<file path="src/rtl/reg_write_arbiter_pkg.sv">
// rtl/reg_write_arbiter_pkg.sv - shared constants and types for the register write arbiter
//   REG_ADDR_W/REG_DATA_W : register-file address/data widths
//   REG_ZERO              : hardwired-zero register address
//   REQ_*                 : requester slot indices
//   wb_entry_t            : one writeback holding entry
package reg_arb_pkg;

  localparam int REG_ADDR_W = 5;
  localparam int REG_DATA_W = 32;
  localparam logic [REG_ADDR_W-1:0] REG_ZERO = 5'd0;

  localparam int REQ_ALU    = 0;
  localparam int REQ_LOAD   = 1;
  localparam int REQ_MULDIV = 2;

  typedef struct packed {
    logic                  valid;
    logic [REG_ADDR_W-1:0] address;
    logic [REG_DATA_W-1:0] data;
  } wb_entry_t;

endpackage

</file>
<file path="src/rtl/reg_write_arbiter_if.sv">
// rtl/reg_write_arbiter_if.sv - writeback request, register-file write and hazard signals
//   master : writeback sources + decode (drive requests and read addresses)
//   slave  : the arbiter (drives ready, write port, hazards, optional forwards)
//   REG_ARB_FORWARD_EN adds forward_valid_1/2 and forward_data_1/2
interface reg_write_arbiter_if
  import reg_arb_pkg::*;
#(
  parameter int N_REQ  = 3,
  parameter int ADDR_W = REG_ADDR_W,
  parameter int DATA_W = REG_DATA_W
);

  logic [N_REQ-1:0]        req_valid;
  logic [N_REQ-1:0]        req_ready;
  logic [N_REQ*ADDR_W-1:0] req_address;
  logic [N_REQ*DATA_W-1:0] req_data;
  logic                    write_enable;
  logic [ADDR_W-1:0]       write_address;
  logic [DATA_W-1:0]       write_data;
  logic [ADDR_W-1:0]       read_address_1;
  logic [ADDR_W-1:0]       read_address_2;
  logic                    hazard_1;
  logic                    hazard_2;
`ifdef REG_ARB_FORWARD_EN
  logic                    forward_valid_1;
  logic                    forward_valid_2;
  logic [DATA_W-1:0]       forward_data_1;
  logic [DATA_W-1:0]       forward_data_2;
`endif

  modport master (
    output req_valid, req_address, req_data, read_address_1, read_address_2,
`ifdef REG_ARB_FORWARD_EN
    input  forward_valid_1, forward_valid_2, forward_data_1, forward_data_2,
`endif
    input  req_ready, write_enable, write_address, write_data, hazard_1, hazard_2
  );

  modport slave (
    input  req_valid, req_address, req_data, read_address_1, read_address_2,
`ifdef REG_ARB_FORWARD_EN
    output forward_valid_1, forward_valid_2, forward_data_1, forward_data_2,
`endif
    output req_ready, write_enable, write_address, write_data, hazard_1, hazard_2
  );

endinterface

</file>
<file path="src/rtl/reg_write_arbiter_rr_arbiter.sv">
// rtl/reg_write_arbiter_rr_arbiter.sv - round-robin picker with internal last-grant pointer
//   clk, reset   : clock, async active-high reset (pointer -> N-1)
//   eligible     : requesters that may be granted this cycle
//   grant        : one-hot grant (combinational)
//   grant_valid  : any grant this cycle
//   grant_idx    : binary index of the grant
module rr_arbiter #(
  parameter int N = 3
) (
  input  logic                                clk,
  input  logic                                reset,
  input  logic [N-1:0]                        eligible,
  output logic [N-1:0]                        grant,
  output logic                                grant_valid,
  output logic [((N > 1) ? $clog2(N) : 1)-1:0] grant_idx
);

  localparam int IDX_W = (N > 1) ? $clog2(N) : 1;

  logic [IDX_W-1:0] ptr;
  logic [IDX_W-1:0] cand;

  // Walk offsets from farthest to nearest so the last hit is the first
  // eligible index after the pointer.
  always_comb begin
    grant       = '0;
    grant_valid = 1'b0;
    grant_idx   = '0;
    cand        = '0;
    for (int off = N; off >= 1; off--) begin
      cand = IDX_W'((int'(ptr) + off) % N);
      if (eligible[cand]) begin
        grant       = '0;
        grant[cand] = 1'b1;
        grant_valid = 1'b1;
        grant_idx   = cand;
      end
    end
  end

  always_ff @(posedge clk or posedge reset) begin
    if (reset) begin
      ptr <= IDX_W'(N - 1);
    end else if (grant_valid) begin
      ptr <= grant_idx;
    end
  end

endmodule

</file>
<file path="src/rtl/reg_write_arbiter.sv">
// rtl/reg_write_arbiter.sv - shares the register-file write port among writeback sources
//   clk, reset : clock, async active-high reset
//   bus.slave  : req_valid/ready/address/data per source, registered write_enable/
//                write_address/write_data, read_address_1/2 -> hazard_1/2
//   REG_ARB_FORWARD_EN : adds forward_valid_1/2, forward_data_1/2; hazards then tie to 0
module reg_write_arbiter
  import reg_arb_pkg::*;
#(
  parameter int N_REQ  = 3,
  parameter int ADDR_W = REG_ADDR_W,
  parameter int DATA_W = REG_DATA_W
) (
  input logic          clk,
  input logic          reset,
  reg_write_arbiter_if.slave bus
);

  localparam int IDX_W = (N_REQ > 1) ? $clog2(N_REQ) : 1;

  logic [N_REQ-1:0]  ent_valid;
  logic [ADDR_W-1:0] ent_addr [N_REQ];
  logic [DATA_W-1:0] ent_data [N_REQ];
  // older[i][j] set when entry i was loaded before entry j
  logic [N_REQ-1:0]  older     [N_REQ];
  logic [N_REQ-1:0]  older_nxt [N_REQ];

  logic [N_REQ-1:0]  eligible;
  logic [N_REQ-1:0]  grant;
  logic [N_REQ-1:0]  load;
  logic              grant_any;
  logic [IDX_W-1:0]  grant_idx;

  logic              wr_en_q;
  logic [ADDR_W-1:0] wr_addr_q;
  logic [DATA_W-1:0] wr_data_q;

  // An entry waits while an older valid entry targets the same register,
  // which keeps write-after-write order.
  always_comb begin
    eligible = ent_valid;
    for (int i = 0; i < N_REQ; i++) begin
      for (int j = 0; j < N_REQ; j++) begin
        if (j != i && ent_valid[j] && ent_addr[j] == ent_addr[i] && older[j][i]) begin
          eligible[i] = 1'b0;
        end
      end
    end
  end

  rr_arbiter #(.N(N_REQ)) u_rr (
    .clk         (clk),
    .reset       (reset),
    .eligible    (eligible),
    .grant       (grant),
    .grant_valid (grant_any),
    .grant_idx   (grant_idx)
  );

  // Draining entry can refill in the same cycle.
  assign bus.req_ready = ~ent_valid | grant;

  // Writes to the zero register are acknowledged but never stored.
  always_comb begin
    load = '0;
    for (int i = 0; i < N_REQ; i++) begin
      load[i] = bus.req_valid[i] && bus.req_ready[i] &&
                (bus.req_address[i*ADDR_W +: ADDR_W] != '0);
    end
  end

  // A freshly loaded entry is younger than every survivor; simultaneous
  // loads rank lower index older.
  always_comb begin
    for (int i = 0; i < N_REQ; i++) older_nxt[i] = '0;
    for (int i = 0; i < N_REQ; i++) begin
      for (int j = 0; j < N_REQ; j++) begin
        if (i == j)                   older_nxt[i][j] = 1'b0;
        else if (load[i] && load[j])  older_nxt[i][j] = (i < j);
        else if (load[i])             older_nxt[i][j] = 1'b0;
        else if (load[j])             older_nxt[i][j] = ent_valid[i] & ~grant[i];
        else                          older_nxt[i][j] = older[i][j];
      end
    end
  end

  always_ff @(posedge clk or posedge reset) begin
    if (reset) begin
      ent_valid <= '0;
      for (int i = 0; i < N_REQ; i++) begin
        ent_addr[i] <= '0;
        ent_data[i] <= '0;
        older[i]    <= '0;
      end
    end else begin
      for (int i = 0; i < N_REQ; i++) begin
        older[i] <= older_nxt[i];
        if (load[i]) begin
          ent_valid[i] <= 1'b1;
          ent_addr[i]  <= bus.req_address[i*ADDR_W +: ADDR_W];
          ent_data[i]  <= bus.req_data[i*DATA_W +: DATA_W];
        end else if (grant[i]) begin
          ent_valid[i] <= 1'b0;
        end
      end
    end
  end

  always_ff @(posedge clk or posedge reset) begin
    if (reset) begin
      wr_en_q   <= 1'b0;
      wr_addr_q <= '0;
      wr_data_q <= '0;
    end else begin
      wr_en_q <= grant_any;
      if (grant_any) begin
        wr_addr_q <= ent_addr[grant_idx];
        wr_data_q <= ent_data[grant_idx];
      end
    end
  end

  assign bus.write_enable  = wr_en_q;
  assign bus.write_address = wr_addr_q;
  assign bus.write_data    = wr_data_q;

  logic [ADDR_W-1:0] rd_addr [2];
  assign rd_addr[0] = bus.read_address_1;
  assign rd_addr[1] = bus.read_address_2;

`ifdef REG_ARB_FORWARD_EN
  logic [1:0]        fwd_valid;
  logic [DATA_W-1:0] fwd_data [2];
  logic              younger_hit;

  // Output register is the fallback source; the youngest matching held
  // entry overrides it because it carries the newest value.
  always_comb begin
    younger_hit = 1'b0;
    for (int k = 0; k < 2; k++) begin
      fwd_valid[k] = 1'b0;
      fwd_data[k]  = '0;
      if (rd_addr[k] != '0) begin
        if (wr_en_q && wr_addr_q == rd_addr[k]) begin
          fwd_valid[k] = 1'b1;
          fwd_data[k]  = wr_data_q;
        end
        for (int i = 0; i < N_REQ; i++) begin
          younger_hit = 1'b0;
          for (int j = 0; j < N_REQ; j++) begin
            if (j != i && ent_valid[j] && ent_addr[j] == rd_addr[k] && older[i][j]) begin
              younger_hit = 1'b1;
            end
          end
          if (ent_valid[i] && ent_addr[i] == rd_addr[k] && !younger_hit) begin
            fwd_valid[k] = 1'b1;
            fwd_data[k]  = ent_data[i];
          end
        end
      end
    end
  end

  assign bus.forward_valid_1 = fwd_valid[0];
  assign bus.forward_valid_2 = fwd_valid[1];
  assign bus.forward_data_1  = fwd_data[0];
  assign bus.forward_data_2  = fwd_data[1];
  // Every pending value is reachable by a forward path.
  assign bus.hazard_1 = 1'b0;
  assign bus.hazard_2 = 1'b0;
`else
  logic [1:0] hz;

  always_comb begin
    for (int k = 0; k < 2; k++) begin
      hz[k] = 1'b0;
      if (rd_addr[k] != '0) begin
        if (wr_en_q && wr_addr_q == rd_addr[k]) hz[k] = 1'b1;
        for (int i = 0; i < N_REQ; i++) begin
          if (ent_valid[i] && ent_addr[i] == rd_addr[k]) hz[k] = 1'b1;
        end
      end
    end
  end

  assign bus.hazard_1 = hz[0];
  assign bus.hazard_2 = hz[1];
`endif

endmodule

</file>
<file path="src/flat_wrapper.sv">
// flat-port wrapper written by rule: the top's interface ports become plain ports
module reg_write_arbiter_flat import reg_arb_pkg::*;
#(
  parameter int N_REQ  = 3,
  parameter int ADDR_W = REG_ADDR_W,
  parameter int DATA_W = REG_DATA_W
)
  (clk, reset, bus_req_valid, bus_req_address, bus_req_data, bus_read_address_1, bus_read_address_2, bus_req_ready, bus_write_enable, bus_write_address, bus_write_data, bus_hazard_1, bus_hazard_2);
  reg_write_arbiter_if #(.N_REQ(N_REQ), .ADDR_W(ADDR_W), .DATA_W(DATA_W)) bus_i ();
  input logic clk;
  input logic reset;
  input wire logic [$bits(bus_i.req_valid)-1:0] bus_req_valid;
  input wire logic [$bits(bus_i.req_address)-1:0] bus_req_address;
  input wire logic [$bits(bus_i.req_data)-1:0] bus_req_data;
  input wire logic [$bits(bus_i.read_address_1)-1:0] bus_read_address_1;
  input wire logic [$bits(bus_i.read_address_2)-1:0] bus_read_address_2;
  output wire logic [$bits(bus_i.req_ready)-1:0] bus_req_ready;
  output wire logic [$bits(bus_i.write_enable)-1:0] bus_write_enable;
  output wire logic [$bits(bus_i.write_address)-1:0] bus_write_address;
  output wire logic [$bits(bus_i.write_data)-1:0] bus_write_data;
  output wire logic [$bits(bus_i.hazard_1)-1:0] bus_hazard_1;
  output wire logic [$bits(bus_i.hazard_2)-1:0] bus_hazard_2;
  assign bus_i.req_valid = bus_req_valid;
  assign bus_i.req_address = bus_req_address;
  assign bus_i.req_data = bus_req_data;
  assign bus_i.read_address_1 = bus_read_address_1;
  assign bus_i.read_address_2 = bus_read_address_2;
  assign bus_req_ready = bus_i.req_ready;
  assign bus_write_enable = bus_i.write_enable;
  assign bus_write_address = bus_i.write_address;
  assign bus_write_data = bus_i.write_data;
  assign bus_hazard_1 = bus_i.hazard_1;
  assign bus_hazard_2 = bus_i.hazard_2;
  reg_write_arbiter #(.N_REQ(N_REQ), .ADDR_W(ADDR_W), .DATA_W(DATA_W)) u_core (.clk(clk), .reset(reset), .bus(bus_i));
endmodule
</file>
<file path="config.mk">
export PLATFORM = asap7
export DESIGN_NAME = reg_write_arbiter_flat
export DESIGN_NICKNAME = d
export VERILOG_FILES = /design/src/rtl/reg_write_arbiter_pkg.sv /design/src/rtl/reg_write_arbiter_if.sv /design/src/rtl/reg_write_arbiter_rr_arbiter.sv /design/src/rtl/reg_write_arbiter.sv /design/src/flat_wrapper.sv
export SDC_FILE = /design/constraint.sdc
export NUM_CORES = 1
export LEC_CHECK = 0
export BUFFER_PORTS_ARGS = -buffer_cell BUFx3_ASAP7_75t_R
export CORE_UTILIZATION = 50
export CORNER = BC
export CTS_CLUSTER_DIAMETER = 25
export DETAILED_ROUTE_END_ITERATION = 10
export GPL_TIMING_DRIVEN = 0
export PLACE_DENSITY_LB_ADDON = 0.25
export SYNTH_ARGS = -nofsm -noshare
export SYNTH_HDL_FRONTEND = slang
export SYNTH_SLANG_ARGS = --single-unit
</file>
<file path="constraint.sdc">
# times in ps, capacitances in fF
create_clock -name clk -period 1250 [get_ports clk]
set_clock_uncertainty 15 [all_clocks]
set_input_delay 62.5 -clock clk [delete_from_list [all_inputs] [get_ports clk]]
set_output_delay 62.5 -clock clk [all_outputs]
set_load 0.5 [all_outputs]
</file>
# == Word level (Yosys, flattened, before mapping) ==
# Cells that the tools add are included.
# op_classes
addsub,3
div,3
order_cmp,7
n_eq_ne,14
n_mux,67
bitwise,9
reduce_logical,43
# ops
op,count
$mod 32x3->32 const B,3
$eq 5x5->1,14
$bmux 32 s2,1
$mux 32,2
$mux 1,49
$logic_and 1x1->1,32
$reduce_bool 5->1,5
$bmux 5 s2,1
$mux 5,2
$lt 2x3->1 const B,3
$mux 3,3
$reduce_bool 3->1,3
$add 2x2->3 const B,2
$bmux 1 s2,3
$demux 1 s2,3
$ge 2x1->1 const B,3
$mux 2,3
$reduce_bool 2->1,3
$add 2x1->3 const B,1
$and 1x1->1,3
$ge 3x3->1 const B,1
$not 1->1,3
$not 2->3,1
$not 3->3,1
$or 3x3->3,1
# totals
ff_bits,160
in_bits,126
output_inout_bits,43
wordCells,165

# == Depth between registers and ports, before layout ==
# Gate-level depths: netlist of run 1.
# depth
word_depth,16
ltp_mapped,12
depth_no_buf,8

# == Modules after synthesis ==
# Synthesis of run 1 repeated with hierarchy kept, for this count alone.
# unflattened
cells_unflattened,825
hier_area_um2,126.307
# modules_own_cells
module,n_inst,cells_each,area_per_inst_um2,seq_area_each_um2
reg_write_arbiter,1,801,123.624,59.895
rr_arbiter,1,24,2.683,0.758

# == Worst setup path before layout of run 1 ==
# Ideal clock, no wire load.
# synth_timing
kind,flip-flop to output port
start,register u_core.ent_addr[7] (netlist name)
end,output bus_req_ready[1]
arrival_ps,237.8
required_ps,1172.5
setup_slack_ps,934.7
path_stages_with_launch,10
n_path_buf,3
cell_sequence,DFFASRHQNx1 BUFx4f XNOR2x2 AND5x2 AO221x1 AO21x1 BUFx3 AND3x1 OR2x2 BUFx2
# synth_via
elab_chain_len,11
word_cells_on_any_way,27
classes_between,eq/ne: 4; mux: 14; bitwise: 1; reduce/logical: 8
# synth_lines
item,line_no,rtl
start: declaration,reg_write_arbiter.sv:21,logic [ADDR_W-1:0] ent_addr [N_REQ];
start signal: indexed assignment,reg_write_arbiter.sv:99,ent_addr[i] <= bus.req_address[i*ADDR_W +: ADDR_W];
$eq 5x5->1,reg_write_arbiter.sv:43,if (j != i && ent_valid[j] && ent_addr[j] == ent_addr[i] && older[j][i]) begin
$logic_and 1x1->1 (2 in series),reg_write_arbiter.sv:43,
$mux 1 (2 in series),reg_write_arbiter.sv:43,
$bmux 1 s2,reg_write_arbiter_rr_arbiter.sv:32,if (eligible[cand]) begin
$mux 1 (not written as such),reg_write_arbiter_rr_arbiter.sv:32,
$mux 3 (2 in series),reg_write_arbiter_rr_arbiter.sv:32,
$mux 3 *,reg_write_arbiter_rr_arbiter.sv:32,
$or 3x3->3 *,reg_write_arbiter.sv:60,assign bus.req_ready = ~ent_valid | grant;
end: declaration,flat_wrapper.sv:17,output wire logic [$bits(bus_i.req_ready)-1:0] bus_req_ready;
# Every way passes the cells marked *; elsewhere a longest branch is shown, timed or not. The select of a mux whose other input is x is not followed.

# == Final worst setup path of run 1 ==
# layout_timing
start,register u_core.ent_addr[3] (netlist name)
end,output bus_req_ready[1]
# Same word-level chain as after synthesis.

==> results of run 1 <==
cell usage in the layout, fill, tap and decap left out, types with 5 or more instances in the layout:
master       instances
BUFx3              187
DFFASRHQNx1        160
TIEHIx1            160
NAND2x1            156
BUFx2              155
OA21x2             133
INVx1               50
XNOR2x2             36
AO221x1             25
AND3x1              23
OAI22x1             21
AOI22x1             20
AO21x1              17
AO31x2              16
BUFx10              16
NOR2x1               8
OR3x1                8
OR4x1                8
XNOR2x1              7
BUFx4f               6
XOR2x2               6
OAI21x1              5
INVx5                5
critical path: cells and delay by family (launching register included):
family / cells / cell delay, ps
flip-flops: 1 / 39
XOR/XNOR: 1 / 25
buffers and inverters: 4 / 80
AND/OR/NAND/NOR: 3 / 75
AO/OA/AOI/OAI: 2 / 55
report_power, final:
group,switching [uW],leakage [uW],internal (uW),total [uW]
combinational,424,0.0642,463,887
clock,87.3,0.00461,90.5,178
sequential,76.9,0.0196,357,434
total,589,0.0884,910,1500
what timing repair did:
item | in CTS | in global routing
setup buffers | 0 | 0
resized for setup | 0 | 0
hold buffers | 110 | 1
endpoints found under the hold margin | 110 | 1
worst max-delay path by stage:
stage	start	slack (ps)	end
floorplan	reset	757	u_core.u_rr.ptr[1]
detailed placement	u_core.ent_addr[3]	901	bus_req_ready[1]
global route	u_core.ent_addr[3]	821	bus_req_ready[1]
global placement	reset	638	u_core.u_rr.ptr[1]
CTS	u_core.ent_addr[3]	833	bus_req_ready[1]
finish	u_core.ent_addr[3]	829	bus_req_ready[1]
state kept, by name, indices dropped and copies added, names as in the netlist:
| register | count |
|---|---|
| u_core.ent_data | 96 |
| u_core.bus.write_enable | 1 |
| u_core.u_rr.ptr | 2 |
| u_core.ent_valid | 3 |
| u_core.ent_addr | 15 |
| u_core.bus.write_data | 32 |
| u_core.older | 6 |
| u_core.bus.write_address | 5 |
metal layers:
layer / wire, um / up-vias / GRT usage [%]
M7: 0 / - / 0
M6: 0 / 0 / 0
M5: 92 / 0 / 2.59
M4: 362 / 114 / 2.96
M3: 1580 / 685 / 24.4
M2: 1090 / 5367 / 27.2
M1: - / 3506 / -
logic make-up after synthesis:
logic type / count (synthesis) / synth area share, %
AOI/OAI and AO/OA: 253 / 24.3
DFF: 160 / 46.8
other: 1 / 0.0338
buffers and inverters: 129 / 7.04
and+or+nand+nor: 220 / 15.6
xor gates and xnor gates: 49 / 6.15
stage by stage:
stage | worst slack, ps | utilization, % | power (uW)
CTS | 833 | 66.2 | 1500
finish | 829 | 66.3 | 1500
detailed placement | 901 | 60.6 | 1320
floorplan | 757 | - | 1170
global route | 821 | 66.3 | 1540
global placement | 638 | 60.4 | 1310
area by class of cell:
cell class,instances,share of cell area [%]
Buffer,77,4.02
Clock buffer,19,2.17
Clock inverter,13,1.54
Inverter,52,1.38
Multi-Input combinational cell,522,35.3
Sequential cell,160,35.8
Tap cell,118,2.03
Tie cell,160,4.13
Timing Repair Buffer,277,13.6
==> impl_metrics.env, run 1 <==
export IMPL_grt_pass1_vias=9113
export IMPL_ys_ff_latch=160
export IMPL_multi_input_area_um2=59.7
export IMPL_hold_depth=3
export IMPL_synthMostInstantiatedCell="DFFASRHQNx1"
export IMPL_synthTopCellsByArea="DFFASRHQNx1 47%, NAND2x1 11%, OA21x2 10%"
export IMPL_worst_r2r_cell_count=10
export IMPL_cp_max_fo=10
export IMPL_final_antenna_net_count=0
export IMPL_cp_start_kind="flop"
export IMPL_tightest_slew_ps=123
export IMPL_outcome="finished clean"
export IMPL_start_util_pct=50.7
export IMPL_instances_no_fill=1398
export IMPL_slowest_delay_ps=39
export IMPL_min_from="bus_req_valid[2]"
export IMPL_cts_tree="done"
export IMPL_max_clock_freq_ghz=2.37
export IMPL_r2r_start="u_core.ent_addr[3]"
export IMPL_gp_congestion=0.579
export IMPL_clkSinkCount=160
export IMPL_fin_crit_sh_pct=33.7
export IMPL_regArea_um2=60.7
export IMPL_htree_num_levels=4
export IMPL_worst_setup_path_type="flop to output pin"
export IMPL_slowest_stage="DFFASRHQNx1"
export IMPL_tns_ps=0
export IMPL_vdd_ir_drop_worst_mv=3.43
export IMPL_synth_top_cell_by_area="DFFASRHQNx1"
export IMPL_min_to="u_core.ent_valid[2]"
export IMPL_whs_ps=3.18
export IMPL_setup_viol=0
export IMPL_min_path_type="primary input to flop"
export IMPL_num_nets_final=1393
export IMPL_die_w_um=18.1
export IMPL_num_antenna_cells=0
export IMPL_cts_root_buf="BUFx4"
export IMPL_via_count=9672
export IMPL_slew_violations=0
export IMPL_r2r_end="u_core.bus.write_data[2]"
export IMPL_synth_distinct_cells=41
export IMPL_drtIter0Drc=177
export IMPL_grt_setup_unrepaired="false"
export IMPL_drv_cap=0
export IMPL_placed_cells=1255
export IMPL_yosysSeqAreaShare_pct=46.8
export IMPL_worstPathArrival_ps=344
export IMPL_synthTopCellsByCount="160 x DFFASRHQNx1, 156 x NAND2x1, 133 x OA21x2"
export IMPL_viasPerCell=6.92
export IMPL_syn_avg_cell_area_um2=0.160
export IMPL_die_h_um=18.1
export IMPL_syn_area_um2=130
export IMPL_gr_total_overflow=0
export IMPL_postPlaceCellArea_um2=155
export IMPL_clockBufferDepth=2
export IMPL_synth_top_cell_area_share_pct=46.8
export IMPL_cp_data_required_time_ps=1173
export IMPL_drt_wirelength_per_cell_um=2.24
export IMPL_dr_pass1_iters=4
export IMPL_clk_pin_slew_worst_paths_ps=15
export IMPL_period_needed_ps=421
export IMPL_track_usage_pct=11.7
export IMPL_ys_flop_type="DFFASRHQNx1"
export IMPL_grt_max_degree=60
export IMPL_drive_gt1_share_pct=46.5
export IMPL_clk_latency_ps=64
export IMPL_power_density_mw_per_mm2=8850
export IMPL_postSynth_asyncResetShare_pct=100
export IMPL_grt_pass1_wl_um=4770
export IMPL_drc=0
export IMPL_tritoncts_num_buffers=17
export IMPL_path_cells="BUFx2 > XNOR2x2 > AND5x2 > AO221x1 > AO21x1 > BUFx3 > AND3x1 > OR2x2 > BUFx2 > BUFx3"
export IMPL_pin_count=169
export IMPL_hpwlAfterDp_um=2240
export IMPL_netlist_instances=812
export IMPL_synth_warnings=1
export IMPL_die_area_um2=327
export IMPL_port_buffers=164
export IMPL_hold_viol=0
export IMPL_rows=59
export IMPL_wl_um=3130
export IMPL_final_cell_area_um2=169
export IMPL_fillers=1306
export IMPL_total_leakage_power_uw=0.0884
export IMPL_reg2reg_slack_ps=919
export IMPL_area_delta_synth_final_pct=30.7
export IMPL_critPathCaptureType="output pin"
export IMPL_slew_limit_headroom_pct=61.5
export IMPL_coreArea_um2=255
Power figures use the tool's default switching activity.
==> run 2: changes to the inputs <==
==> constraint.sdc (replaced) <==
# times in ps, capacitances in fF
create_clock -name clk -period 400 [get_ports clk]
set_clock_uncertainty 15 [all_clocks]
set_input_delay 20 -clock clk [delete_from_list [all_inputs] [get_ports clk]]
set_output_delay 20 -clock clk [all_outputs]
set_load 0.5 [all_outputs]
==> run 2 against run 1 <==
Effect of this change:
- global-route usage up 0.82 points
- routed wire length up 24%
- register-to-register slack worse by 860 ps
- non-clock buffer count up 368
- combinational power rose to 3.6 times the previous value
- cell area up 16%
- clock-buffer cell count down 2
- sequential share of layout area down 4.9 points
- core utilization up 11 points
- worst setup slack worse by 810 ps
- critical path type unchanged
- largest cell class unchanged
==> impl_metrics.env, run 2 (synthesis gave the netlist of run 1 again) <==
export IMPL_num_nets_final=1761
export IMPL_drt_m2_wl_um=1200
export IMPL_grt_max_degree=57
export IMPL_cp_max_fo=10
export IMPL_wl_um=3870
export IMPL_largest_register_ffs=96
export IMPL_tns_ps=0
export IMPL_dr_pass1_iters=4
export IMPL_tritoncts_num_buffers=17
export IMPL_cts_root_buf="BUFx4"
export IMPL_hpwlAfterDp_um=2290
export IMPL_power_density_mw_per_mm2=26100
export IMPL_num_antenna_cells=0
export IMPL_grt_setup_unrepaired="false"
export IMPL_cp_start_kind="flop"
export IMPL_clockBufferDepth=2
export IMPL_placed_cells=1256
export IMPL_die_w_um=18.1
export IMPL_total_leakage_power_uw=0.105
export IMPL_instances_no_fill=1765
export IMPL_max_clock_freq_ghz=2.64
export IMPL_period_needed_ps=379
export IMPL_clk_latency_ps=64
export IMPL_drtIter0Drc=198
export IMPL_coreArea_um2=255
export IMPL_setup_viol=0
export IMPL_clkSinkCount=160
export IMPL_slew_limit_headroom_pct=71.2
export IMPL_final_common_cell="BUFx2"
export IMPL_grt_pass1_wl_um=5180
export IMPL_die_area_um2=327
export IMPL_die_h_um=18.1
export IMPL_vdd_ir_drop_worst_mv=11.1
export IMPL_drv_cap=0
export IMPL_fin_crit_sh_pct=94.7
export IMPL_outcome="finished clean"
export IMPL_htree_num_levels=4
export IMPL_mostFrequentLayoutCells="521 x BUFx2, 187 x BUFx3, 160 x DFFASRHQNx1, 160 x TIEHIx1, 156 x NAND2x1"
export IMPL_largest_register="u_core.ent_data"
export IMPL_worst_r2r_cell_count=11
export IMPL_clk_pin_slew_worst_paths_ps=15
export IMPL_gp_congestion=0.578
export IMPL_cp_data_required_time_ps=365
export IMPL_area_delta_synth_final_pct=51.4
export IMPL_critPathCaptureType="output pin"
export IMPL_utilization_pct=76.8
export IMPL_tightest_slew_ps=92.0
export IMPL_start_util_pct=50.7
export IMPL_min_path_type="primary input to flop"
export IMPL_final_antenna_net_count=0
export IMPL_track_usage_pct=12.5
export IMPL_whs_ps=0.299
export IMPL_gr_total_overflow=0
export IMPL_via_count=11700
export IMPL_port_buffers=164
export IMPL_wl_m3_um=2070
export IMPL_viasPerCell=6.62
export IMPL_cts_tree="done"
export IMPL_rows=59
export IMPL_hold_viol=0
export IMPL_drive_gt1_share_pct=58.4
export IMPL_hold_depth=6
export IMPL_drc=0
export IMPL_m4_length_um=476
export IMPL_cts_repair_resized=0
export IMPL_grt_pass1_vias=10100
export IMPL_pin_count=169
export IMPL_slew_violations=0
export IMPL_worstPathArrival_ps=344
export IMPL_drt_wirelength_per_cell_um=2.19
export IMPL_worst_setup_path_type="flop to output pin"
run 2: final timing paths:
check	slack, ps	start	to
max in group asynchronous	263	reset	u_core.bus.write_address[1]
worst max register to register	63	u_core.ent_addr[3]	u_core.ent_data[67]
worst max-delay path	21	u_core.ent_addr[3]	bus_req_ready[1]
worst min register to register	24	u_core.bus.write_data[17]	u_core.bus.write_data[17]
worst min-delay path	0.3	bus_req_valid[0]	u_core.older[7]
min in group asynchronous	4	reset	u_core.ent_data[27]
run 2: repair_timing:
item / CTS / global route
endpoints found under the hold margin: 198 / 117
hold buffers: 260 / 218
setup buffers: 0 / 0
run 2: cell type report:
cell class              instances  area, um2
plain buffers                  77       6.81
clock buffers                  17       3.37
clock inverters                14       2.67
fillers                      1131       59.3
inverters                      52       2.33
multi-input cells             522       59.7
flip-flops and latches        160       60.7
well taps                     118       3.44
tie cells                     160       7.00
repair buffers                645       50.2
run 2: where the power goes:
part	total (uW)	internal, uW	switching, uW
logic	3210	1740	1470
registers	1370	1120	250
clock network	539	264	276
total	5120	3120	2000
run 2: stage by stage:
| stage | cell area, um2 | power [uW] | setup WS [ps] |
|---|---|---|---|
| floorplan | 136 | 3640 | 105 |
| global placement | 154 | 4080 | 78.9 |
| detailed placement | 155 | 4110 | 76.5 |
| CTS | 180 | 4920 | 24.0 |
| global route | 196 | 5260 | 11.7 |
| finish | 196 | 5120 | 21.2 |
run 2: layer usage:
metal  global-route usage, %  part of all wire [%]
M2                      28.4                    31
M3                      27.2                    54
M4                      3.01                    12
M5                      2.13                   3.0
M6                         0                     0
M7                         0                     0
run 2: worst max-delay path, stage by stage, from the launching register on:
cell,delay (ps)
DFFASRHQNx1,40
BUFx2,24
XNOR2x2,30
AND5x2,25
AO221x1,35
OR3x1,29
BUFx3,22
AND3x1,19
OR2x2,17
BUFx2,20
BUFx3,16
==> run 3: changes to the inputs <==
--- a/config.mk
+++ b/config.mk
@@ -8,6 +8,7 @@
 export BUFFER_PORTS_ARGS = -buffer_cell BUFx3_ASAP7_75t_R
 export CORE_UTILIZATION = 50
 export CORNER = BC
+export CTS_BUF_LIST = BUFx8_ASAP7_75t_R
 export CTS_CLUSTER_DIAMETER = 25
 export DETAILED_ROUTE_END_ITERATION = 10
 export GPL_TIMING_DRIVEN = 0
==> run 3 against run 2 <==
Effect of this change:
- non-clock buffer count fell by 133
- worst hold slack gained 1.1 ps
- critical path type unchanged
- critical path depth is the same
- largest cell class unchanged
==> impl_metrics.env, run 3 (synthesis gave the netlist of run 1 again) <==
export IMPL_gp_congestion=0.578
export IMPL_dr_pass1_iters=5
export IMPL_max_clock_freq_ghz=2.73
export IMPL_htree_num_levels=4
export IMPL_area_delta_synth_final_pct=43.6
export IMPL_p_int_uw=3050
export IMPL_num_nets_final=1628
export IMPL_period_needed_ps=366
export IMPL_p_switching_uw=1940
export IMPL_worstPathArrival_ps=331
export IMPL_outcome="finished clean"
export IMPL_pin_count=169
export IMPL_cts_repair_resized=0
export IMPL_clockBufferDepth=2
export IMPL_track_usage_pct=12.5
export IMPL_final_antenna_net_count=0
export IMPL_port_buffers=164
export IMPL_power_frac_clock_pct=9.7
export IMPL_total_leakage_power_uw=0.0989
export IMPL_die_area_um2=327
export IMPL_largest_register_ffs=96
export IMPL_min_path_type="primary input to flop"
export IMPL_grt_pass1_vias=10200
export IMPL_p_comb_share_pct=63.1
export IMPL_drtIter0Drc=166
export IMPL_gr_total_overflow=0
export IMPL_hold_viol=0
export IMPL_final_common_cell="BUFx2"
export IMPL_cts_root_buf="BUFx8"
export IMPL_worst_setup_path_type="flop to output pin"
export IMPL_grt_max_degree=57
export IMPL_die_w_um=18.1
export IMPL_setup_viol=0
export IMPL_clk_pin_slew_worst_paths_ps=15
export IMPL_slew_violations=0
export IMPL_via_count=10800
export IMPL_hpwlAfterDp_um=2290
export IMPL_num_antenna_cells=0
export IMPL_vdd_ir_drop_worst_mv=10.8
export IMPL_rows=59
export IMPL_viasPerCell=6.64
export IMPL_cp_data_required_time_ps=365
export IMPL_tritoncts_num_buffers=17
export IMPL_critPathCaptureType="output pin"
export IMPL_start_util_pct=50.7
export IMPL_whs_ps=1.43
export IMPL_drt_wirelength_per_cell_um=2.10
export IMPL_wl_um=3420
export IMPL_drc=0
export IMPL_die_h_um=18.1
export IMPL_hold_depth=5
export IMPL_largest_register="u_core.ent_data"
export IMPL_drv_cap=0
export IMPL_tightest_slew_ps=90.5
export IMPL_coreArea_um2=255
export IMPL_seq_power_share_pct=27.2
export IMPL_grt_setup_unrepaired="false"
export IMPL_fin_crit_sh_pct=91.5
export IMPL_swShare_pct=38.8
export IMPL_slew_limit_headroom_pct=71.7
export IMPL_cts_setup_buffers=0
export IMPL_cp_start_kind="flop"
export IMPL_cp_max_fo=10
export IMPL_clk_latency_ps=49
export IMPL_grt_pass1_wl_um=5170
export IMPL_tns_ps=0
export IMPL_drive_gt1_share_pct=54.8
export IMPL_clkSinkCount=160
export IMPL_power_density_mw_per_mm2=26800
export IMPL_cts_tree="done"
export IMPL_fillers=1257
export IMPL_mostFrequentLayoutCells="388 x BUFx2, 187 x BUFx3, 160 x DFFASRHQNx1, 160 x TIEHIx1, 156 x NAND2x1"
export IMPL_worst_r2r_cell_count=11
run 3: per-stage QoR:
| stage | utilization (%) | instances | total power, uW | cell area [um2] | setup WS (ps) |
|---|---|---|---|---|---|
| 5_1_grt | 72.8 | 1632 | 5140 | 186 | 25.0 |
| 4_1_cts | 70.4 | 1546 | 4870 | 180 | 37.9 |
| 2_1_floorplan | - | 971 | 3640 | 136 | 105 |
| 3_3_place_gp | 60.4 | 1253 | 4080 | 154 | 78.9 |
| 6_report | 72.8 | 1632 | 4990 | 186 | 34.2 |
| 3_5_place_dp | 60.8 | 1256 | 4110 | 155 | 76.5 |
run 3: cell type report:
class	instances	area, um2	share of cell area, %
sequential	160	60.7	32.6
tap	118	3.44	1.85
tie	160	7.00	3.76
timing repair buffer	512	40.5	21.7
clock buffer	17	2.97	1.60
inverter	52	2.33	1.25
buffer	77	6.81	3.66
multi-input combinational	522	59.7	32.1
clock inverter	14	2.67	1.43
run 3: worst paths after layout:
path | slack [ps] | startpoint | endpoint
setup reg to reg | 63 | u_core.ent_addr[3] | u_core.ent_data[41]
hold reg to reg | 24 | u_core.bus.write_data[16] | u_core.bus.write_data[16]
max in group asynchronous | 270 | reset | u_core.ent_data[65]
setup / recovery | 34 | u_core.ent_addr[3] | bus_req_ready[1]
min in group asynchronous | 7 | reset | u_core.ent_data[27]
hold / removal | 1 | bus_req_valid[0] | u_core.ent_valid[0]
run 3: power by group through the flow:
stage	Clock, uW	Combinational [uW]	Sequential [uW]
after global placement	0	2710	1370
after detailed placement	0	2750	1370
final	482	3150	1360
after CTS	483	3030	1360
after global routing	500	3260	1370
after floorplan	0	2300	1340
run 3: worst max-delay path, cell delays in order (launching register included):
cell and delay [ps]:
DFFASRHQNx1 40, BUFx2 24, XNOR2x2 25, AND5x2 35
AO221x1 32, AO21x1 23, BUFx3 21, AND3x1 25
OR2x2 16, BUFx2 19, BUFx3 15
run 3: timing repair:
item                       4_1_cts  5_1_grt
hold buffers                   259       86
hold endpoints to repair       156       32
setup endpoints to repair        0        0
run 3: layer usage:
layer / track usage, % / vias to the layer above / wire (um)
M6: 0 / 0 / 0
M2: 28.1 / 5901 / 1120
M7: 0 / - / 0
M1: - / 3976 / -
M3: 27.2 / 855 / 1790
M5: 2.24 / 0 / 84
M4: 3.23 / 110 / 423
